[src/rtl/sha256_pkg.sv]
// sha256_pkg - shared widths, FSM state type and SHA-256 schedule sigma functions.
// Rev 1.0
`default_nettype none

package sha256_pkg;

    localparam int WORD_W    = 32;
    localparam int ROUNDS    = 64;
    localparam int WIN_DEPTH = 16;
    localparam int T_W       = $clog2(ROUNDS);
    localparam int CNT_W     = $clog2(WIN_DEPTH);

    typedef logic [WORD_W-1:0] word_t;

    typedef enum logic [1:0] {
        IDLE = 2'd0,
        LOAD = 2'd1,
        RUN  = 2'd2,
        DONE = 2'd3
    } state_t;

    // ROTR7 ^ ROTR18 ^ SHR3
    function automatic word_t sigma0(input word_t x);
        return {x[6:0], x[31:7]} ^ {x[17:0], x[31:18]} ^ {3'b000, x[31:3]};
    endfunction

    // ROTR17 ^ ROTR19 ^ SHR10
    function automatic word_t sigma1(input word_t x);
        return {x[16:0], x[31:17]} ^ {x[18:0], x[31:19]} ^ {10'd0, x[31:10]};
    endfunction

endpackage

`default_nettype wire

[src/rtl/sha256_sigma.sv]
// sha256_sigma - combinational schedule sigma; SEL1=0 gives sigma0, SEL1=1 gives sigma1.
// Rev 1.0
`default_nettype none

module sha256_sigma
    import sha256_pkg::*;
#(
    parameter bit SEL1 = 1'b0
) (
    input  logic [WORD_W-1:0] x,
    output logic [WORD_W-1:0] y
);

    if (SEL1) begin : g_sigma1
        assign y = sigma1(x);
    end else begin : g_sigma0
        assign y = sigma0(x);
    end

endmodule

`default_nettype wire

[src/rtl/sha256_msg_sched.sv]
// sha256_msg_sched - loads a 16-word block, then streams W0..W63 with a valid/ready handshake.
// Rev 1.0
`default_nettype none

module sha256_msg_sched
    import sha256_pkg::*;
(
    input  logic              CLK,
    input  logic              RST,
    input  logic              start,
    input  logic [WORD_W-1:0] blk_word_i,
    input  logic              blk_valid_i,
    output logic              blk_ready_o,
    output logic [WORD_W-1:0] w_o,
    output logic              w_valid_o,
    input  logic              w_ready_i,
    output logic [T_W-1:0]    t_o,
    output logic              busy_o,
    output logic              done_o
);

    state_t            state;
    state_t            state_nxt;
    word_t             window [WIN_DEPTH];
    logic [CNT_W-1:0]  word_cnt;
    logic [T_W-1:0]    t;
    word_t             s0;
    word_t             s1;
    word_t             new_word;
    logic              load_fire;
    logic              run_fire;
    logic              last_word;
    logic              last_round;

    assign load_fire  = (state == LOAD) && blk_valid_i;
    assign run_fire   = (state == RUN) && w_ready_i;
    assign last_word  = load_fire && (word_cnt == CNT_W'(WIN_DEPTH - 1));
    assign last_round = run_fire && (t == T_W'(ROUNDS - 1));

    sha256_sigma #(.SEL1(1'b0)) u_sigma0 (.x(window[1]),  .y(s0));
    sha256_sigma #(.SEL1(1'b1)) u_sigma1 (.x(window[14]), .y(s1));

    assign new_word = s1 + window[9] + s0 + window[0];

    always_ff @(posedge CLK or posedge RST) begin
        if (RST) begin
            state <= IDLE;
        end else begin
            state <= state_nxt;
        end
    end

    always_comb begin
        state_nxt = state;
        case (state)
            IDLE:    if (start)      state_nxt = LOAD;
            LOAD:    if (last_word)  state_nxt = RUN;
            RUN:     if (last_round) state_nxt = DONE;
            DONE:                    state_nxt = IDLE;
            default:                 state_nxt = IDLE;
        endcase
    end

    // Word counter wraps to 0 on the 16th word; t saturates at the last round.
    always_ff @(posedge CLK or posedge RST) begin
        if (RST) begin
            word_cnt <= '0;
            t        <= '0;
        end else if (state == IDLE && start) begin
            word_cnt <= '0;
            t        <= '0;
        end else if (load_fire) begin
            word_cnt <= word_cnt + 1'b1;
        end else if (run_fire && !last_round) begin
            t <= t + 1'b1;
        end
    end

    always_ff @(posedge CLK or posedge RST) begin
        if (RST) begin
            for (int i = 0; i < WIN_DEPTH; i++) begin
                window[i] <= '0;
            end
        end else if (load_fire || run_fire) begin
            for (int i = 0; i < WIN_DEPTH - 1; i++) begin
                window[i] <= window[i+1];
            end
            window[WIN_DEPTH-1] <= load_fire ? blk_word_i : new_word;
        end
    end

    assign blk_ready_o = (state == LOAD);
    assign w_valid_o   = (state == RUN);
    assign w_o         = w_valid_o ? window[0] : '0;
    assign t_o         = w_valid_o ? t : '0;
    assign busy_o      = (state != IDLE);
    assign done_o      = (state == DONE);

endmodule

`default_nettype wire

[config.mk]
export PLATFORM = asap7
export DESIGN_NAME = sha256_msg_sched
export DESIGN_NICKNAME = d
export VERILOG_FILES = /design/src/rtl/sha256_pkg.sv /design/src/rtl/sha256_sigma.sv /design/src/rtl/sha256_msg_sched.sv
export SDC_FILE = /design/constraint.sdc
export NUM_CORES = 2
export LEC_CHECK = 0
export ABC_AREA = 1
export BUFFER_PORTS_ARGS = -buffer_cell BUFx4_ASAP7_75t_R
export CAP_MARGIN = 20
export CELL_PAD_IN_SITES_DETAIL_PLACEMENT = 0
export CELL_PAD_IN_SITES_GLOBAL_PLACEMENT = 1
export CORE_AREA = 0.5 0.5 32.7 32.9
export CORNER = WC
export DETAILED_ROUTE_END_ITERATION = 10
export DIE_AREA = 0 0 33.2 33.4
export HOLD_SLACK_MARGIN = 8.0
export PLACE_DENSITY = 0.65
export SLEW_MARGIN = 15
export SYNTH_ARGS = -nofsm -noshare
export SYNTH_HDL_FRONTEND = slang
export SYNTH_HIERARCHICAL = 1
export SYNTH_MINIMUM_KEEP_SIZE = 0
export SYNTH_SLANG_ARGS = --single-unit
export TNS_END_PERCENT = 20
[constraint.sdc]
# times in ps, capacitances in fF
create_clock -name CLK -period 6200 [get_ports CLK]
set_input_delay 1240 -clock CLK [delete_from_list [all_inputs] [get_ports CLK]]
set_output_delay 1240 -clock CLK [all_outputs]
set_load 5 [all_outputs]
# ---- After elaboration in Yosys (flattened, before gate mapping)
# Cells that the tools add are included.
dict set report classes {
  n_eq_ne 9
  n_mux 12
  reduce_logical 14
  bitwise_logic 4
  n_addsub 5
}
# operator n
set ops {}
lappend ops {{$add A32 B32 Y32} 3}
lappend ops {{$mux W32} 2}
lappend ops {{$xor A32 B32 Y32} 2}
lappend ops {{$xor A32 B22 Y32} 1}
lappend ops {{$xor A32 B29 Y32} 1}
lappend ops {{$mux W6} 4}
lappend ops {{$mux W4} 2}
lappend ops {{$pmux W2 S4} 1}
lappend ops {{$add A6 B1 Y6 const B} 1}
lappend ops {{$eq A6 B6 Y1 const B} 1}
lappend ops {{$logic_and A1 B1 Y1} 6}
lappend ops {{$mux W2} 3}
lappend ops {{$ne A2 B1 Y1 const B} 3}
lappend ops {{$reduce_bool A2 Y1} 3}
lappend ops {{$add A4 B1 Y4 const B} 1}
lappend ops {{$eq A2 B2 Y1 const B} 2}
lappend ops {{$eq A4 B4 Y1 const B} 1}
lappend ops {{$reduce_and A3 Y1} 1}
lappend ops {{$eq A2 B1 Y1 const B} 1}
lappend ops {{$logic_not A2 Y1} 1}
lappend ops {{$ne A2 B2 Y1 const B} 1}
lappend ops {{$reduce_and A2 Y1} 1}
lappend ops {{$logic_not A1 Y1} 1}
lappend ops {{$logic_or A1 B1 Y1} 1}
dict set report word_totals {
  out_inout_bits 42
  ff_bits 524
  word_cells 63
}

# ---- Longest topological paths before layout
dict set report logic_depth {
  word_depth 8
  depth_mapped 18
  depth_no_buf 18
}

# ---- By module
# Netlist, hierarchy kept.
# mod area_each_um2 seq_area_each_um2 instances cells_each
set modules_own_cells {}
lappend modules_own_cells {sha256_msg_sched 391.152 198.638 1 2569}
lappend modules_own_cells {{sha256_sigma (u_sigma0)} 10.396 0.000 1 61}
lappend modules_own_cells {{sha256_sigma (u_sigma1)} 9.156 0.000 1 54}

# ---- Least setup slack after synthesis
# Ideal clock, no wire load.
dict set report synth_timing {
  path_type {register to output}
  start {register state[1]}
  end {output t_o[0]}
  setup_slack_ps 4621.9
  n_path_buf 2
  t_required_ps 4960.0
  arrival_ps 338.1
  stages_incl_launch_ff 5
  cell_sequence {DFFASRHQNx1 INVx1 BUFx2 BUFx2 AND3x1}
}
dict set report synth_via {
  elab_chain_len 2
}
# item line
set synth_rtl {}
lappend synth_rtl {{start, declared} sha256_msg_sched.sv:22} ;# state_t state;
lappend synth_rtl {{start signal, assigned} sha256_msg_sched.sv:49} ;# state <= state_nxt;
lappend synth_rtl {{$eq A2 B2 Y1} sha256_msg_sched.sv:93} ;# assign w_valid_o = (state == RUN);
lappend synth_rtl {{$mux W6} sha256_msg_sched.sv:95} ;# assign t_o = w_valid_o ? t : '0;
lappend synth_rtl {{end, declared} sha256_msg_sched.sv:17} ;# output logic [T_W-1:0] t_o,
# Every way passes these cells.

# ---- Worst setup path in the final report
dict set report layout_timing {
  start {input blk_valid_i}
  end {register window[240] in the netlist's numbering}
}
dict set report layout_via {
  elab_chain_len 2
}
# item line
set layout_rtl {}
lappend layout_rtl {{start, declared} sha256_msg_sched.sv:12} ;# input logic blk_valid_i,
lappend layout_rtl {{$logic_and A1 B1 Y1} sha256_msg_sched.sv:35} ;# assign load_fire = (state == LOAD) && blk_valid_i;
lappend layout_rtl {{$logic_or A1 B1 Y1} sha256_msg_sched.sv:84} ;# end else if (load_fire || run_fire) begin
lappend layout_rtl {{end signal, assigned by index} sha256_msg_sched.sv:86} ;# window[i] <= window[i+1];
lappend layout_rtl {{end signal, assigned by index} sha256_msg_sched.sv:88} ;# window[WIN_DEPTH-1] <= load_fire ? blk_word_i : new_word;
lappend layout_rtl {{end, declared} sha256_msg_sched.sv:24} ;# word_t window [WIN_DEPTH];
# Every way passes these cells.
# A chain may end at the register's enable or synchronous reset.

==> results_dict.tcl <==
set metrics [dict create \
    status "finished clean" \
    setup_viol 0 \
    routed-wl-m4_um 784 \
    ys_types 35 \
    finalHoldViolCount 0 \
    grt_overflow_total 0 \
    worst-slew-pin-transition_ps 263.6 \
    vias_per_cell 7.391 \
    dp_hpwl_mm 6.688 \
    drive_above_1_share 0.1032 \
    dieArea_um2 1109 \
    slowest_delay_ps 154 \
    slew_viol_final 0 \
    die_w_um 33.20 \
    reg2reg_slack_ps 5064 \
    area_growth_pct 11.54 \
    wirelength_mm 9.161 \
    synth-main-ff-cell "DFFASRHQNx1" \
    clk_pin_slew_ps 24 \
    r2r-end "window[240]" \
    reg2reg_depth 9 \
    final_cell_mix "DFFASRHQNx1, TIEHIx1, AO21x1" \
    crit_cells 9 \
    dr.pass1.iters 4 \
    avgSynthCellArea_um2 0.1530 \
    fin_worst_skew_ps 21.41 \
    wl_per_cell_um 2.606 \
    fillerInstances 5142 \
    rsz0062_at_grt "false" \
    min_period_ps 1997 \
    cts_hold_buf 0 \
    worstPathRequired_ps 6335 \
    pin_count 79 \
    initial_core_util 0.3978 \
    cts_tree "built" \
    maxCapViolations 0 \
    relSlewSlack 0.1762 \
    critPathArrivalTime_ps 2132 \
    htree_levels 1 \
    port_buffers 78 \
    dr_total_vias 25980 \
    critPathTopFamily "buffers and inverters" \
    ant_nets 0 \
    cts_setup_buffers 0 \
    grt_max_degree 91 \
    hold_path_class "reg2reg" \
    rows 119 \
    wirelength_m2_mm 3.817 \
    drt-initial-drc-count 715 \
    whs_endpoint "window[345]" \
    cts-buffers-inserted 30 \
    fmax_ghz 0.5007 \
    ys_async_sr_fraction 1.000 \
    crit_chain "BUFx4, AND3x4, NOR2x2, INVx11, BUFx5, BUFx6f, BUFx5, NOR2x1, AO21x1" \
    crit_type "in2reg" \
    whs_path_depth 1 \
    hp-start "window[345]" \
    antenna_cells 0 \
    tns_ps 0 \
    cp_max_fo 73 \
    cts.sinks 524 \
    cp_common_cell "BUFx5" \
    finalCritPeriodShare 0.3222 \
    ctsLongestPathBuffers 3 \
    yosys_register_bits 524 \
    drc 0 \
    cp_num_buf_inv 5 \
    synth_area_um2 410.7 \
    synth_warnings 34 \
    timing.rr.start "state[1]" \
    die_h_um 33.40 \
    wl_m3_mm 4.445 \
    groute.usage.overall 0.09852 \
    clk_latency_ps 159 \
    nNetsFinal 3292 \
    grt_pass1_vias 22460 \
    syn_inst 2684 \
    grt_pass1_wl_mm 13.75 \
    core-area_um2 1032 \
    cts-resized-gates 0 \
    start_kind "primary input" \
    root_buffer "BUFx8" \
    synth.yosys.seq_area_share 0.4837 \
    endpoint_kind "flip-flop" \
    cp_slowest_cell "BUFx5" \
    place.gp.congestion 0.5874 \
]
logic make-up (layout without fill, tap and decap cells):
| logic type | after synthesis | in the layout | share of synthesized area |
|---|---|---|---|
| flip-flops | 524 | 524 | 0.4837 |
| buffers and inverters | 454 | 464 | 0.06092 |
| adder cells (fa/ha/maj) | 63 | 63 | 0.03113 |
| XOR/XNOR | 170 | 170 | 0.06912 |
| other | 1 | 524 | 0.0001065 |
| AND/OR/NAND/NOR | 458 | 458 | 0.1022 |
| AO/OA/AOI/OAI | 1014 | 1014 | 0.2529 |
stage by stage:
step	hold slack (ps)	instances	instance area [um^2]	worst slack, ps	utilization
floorplan	78.88	3207	433.6	2384	-
global placement	81.40	3449	441.5	4094	0.4276
detailed placement	82.15	3451	442.1	4090	0.4282
CTS	81.89	3507	455.7	4247	0.4414
global route	83.16	3515	458.1	4186	0.4438
finish	80.80	3515	458.1	4203	0.4438
area by class of cell:
type                            count  area (um^2)  area share
Clock buffer                       46        11.77     0.02568
Inverter                          292        13.17     0.02874
Clock inverter                     10        1.808    0.003946
Timing Repair Buffer              116        14.13     0.03084
Tap cell                          298        8.690     0.01897
Multi-Input combinational cell   1705        187.0      0.4082
Sequential cell                   524        198.6      0.4336
Tie cell                          524        22.92     0.05003
registers in the layout, summed over array words and instances, names as in the netlist:
signal    flops
window      512
t             6
word_cnt      4
state         2
cells in the mapped netlist (all sizes together) (2+ instances only):
| cell type | count | area share |
|---|---|---|
| DFFASRHQN | 524 | 0.48 |
| AO21 | 504 | 0.11 |
| OAI21 | 374 | 0.11 |
| INV | 292 | 0.031 |
| NOR2 | 269 | 0.058 |
| BUF | 162 | 0.030 |
| XOR2 | 151 | 0.062 |
| AOI21 | 108 | 0.031 |
| NAND2 | 86 | 0.020 |
| FA | 62 | 0.031 |
| AND3 | 50 | 0.011 |
| AND2 | 25 | 0.0053 |
| XNOR2 | 19 | 0.0074 |
| OR3 | 16 | 0.0034 |
| OAI22 | 12 | 0.0043 |
| OA21 | 11 | 0.0027 |
| NAND3 | 8 | 0.0031 |
| AO221 | 2 | 0.00071 |
| NOR3 | 2 | 0.00078 |
| OA211 | 2 | 0.00057 |
worst max path at each step:
stage,to,from,slack [ps]
2_1_floorplan,state[0],RST,2384
3_3_place_gp,window[240],blk_valid_i,4094
3_5_place_dp,window[253],blk_valid_i,4090
4_1_cts,window[253],blk_valid_i,4247
5_1_grt,window[243],blk_valid_i,4186
6_report,window[240],blk_valid_i,4203
metal layers:
metal,up-vias,global-route usage,share of wire
M7,-,0,0
M6,0,0,0.00011
M5,2,0.01083,0.012
M4,98,0.01733,0.086
M3,1262,0.1926,0.49
M2,15630,0.2638,0.42
M1,8991,-,-
Power is left out: the tool's default activity adds up to more than one toggle a clock period on the data nets, which glitch-free logic cannot reach.
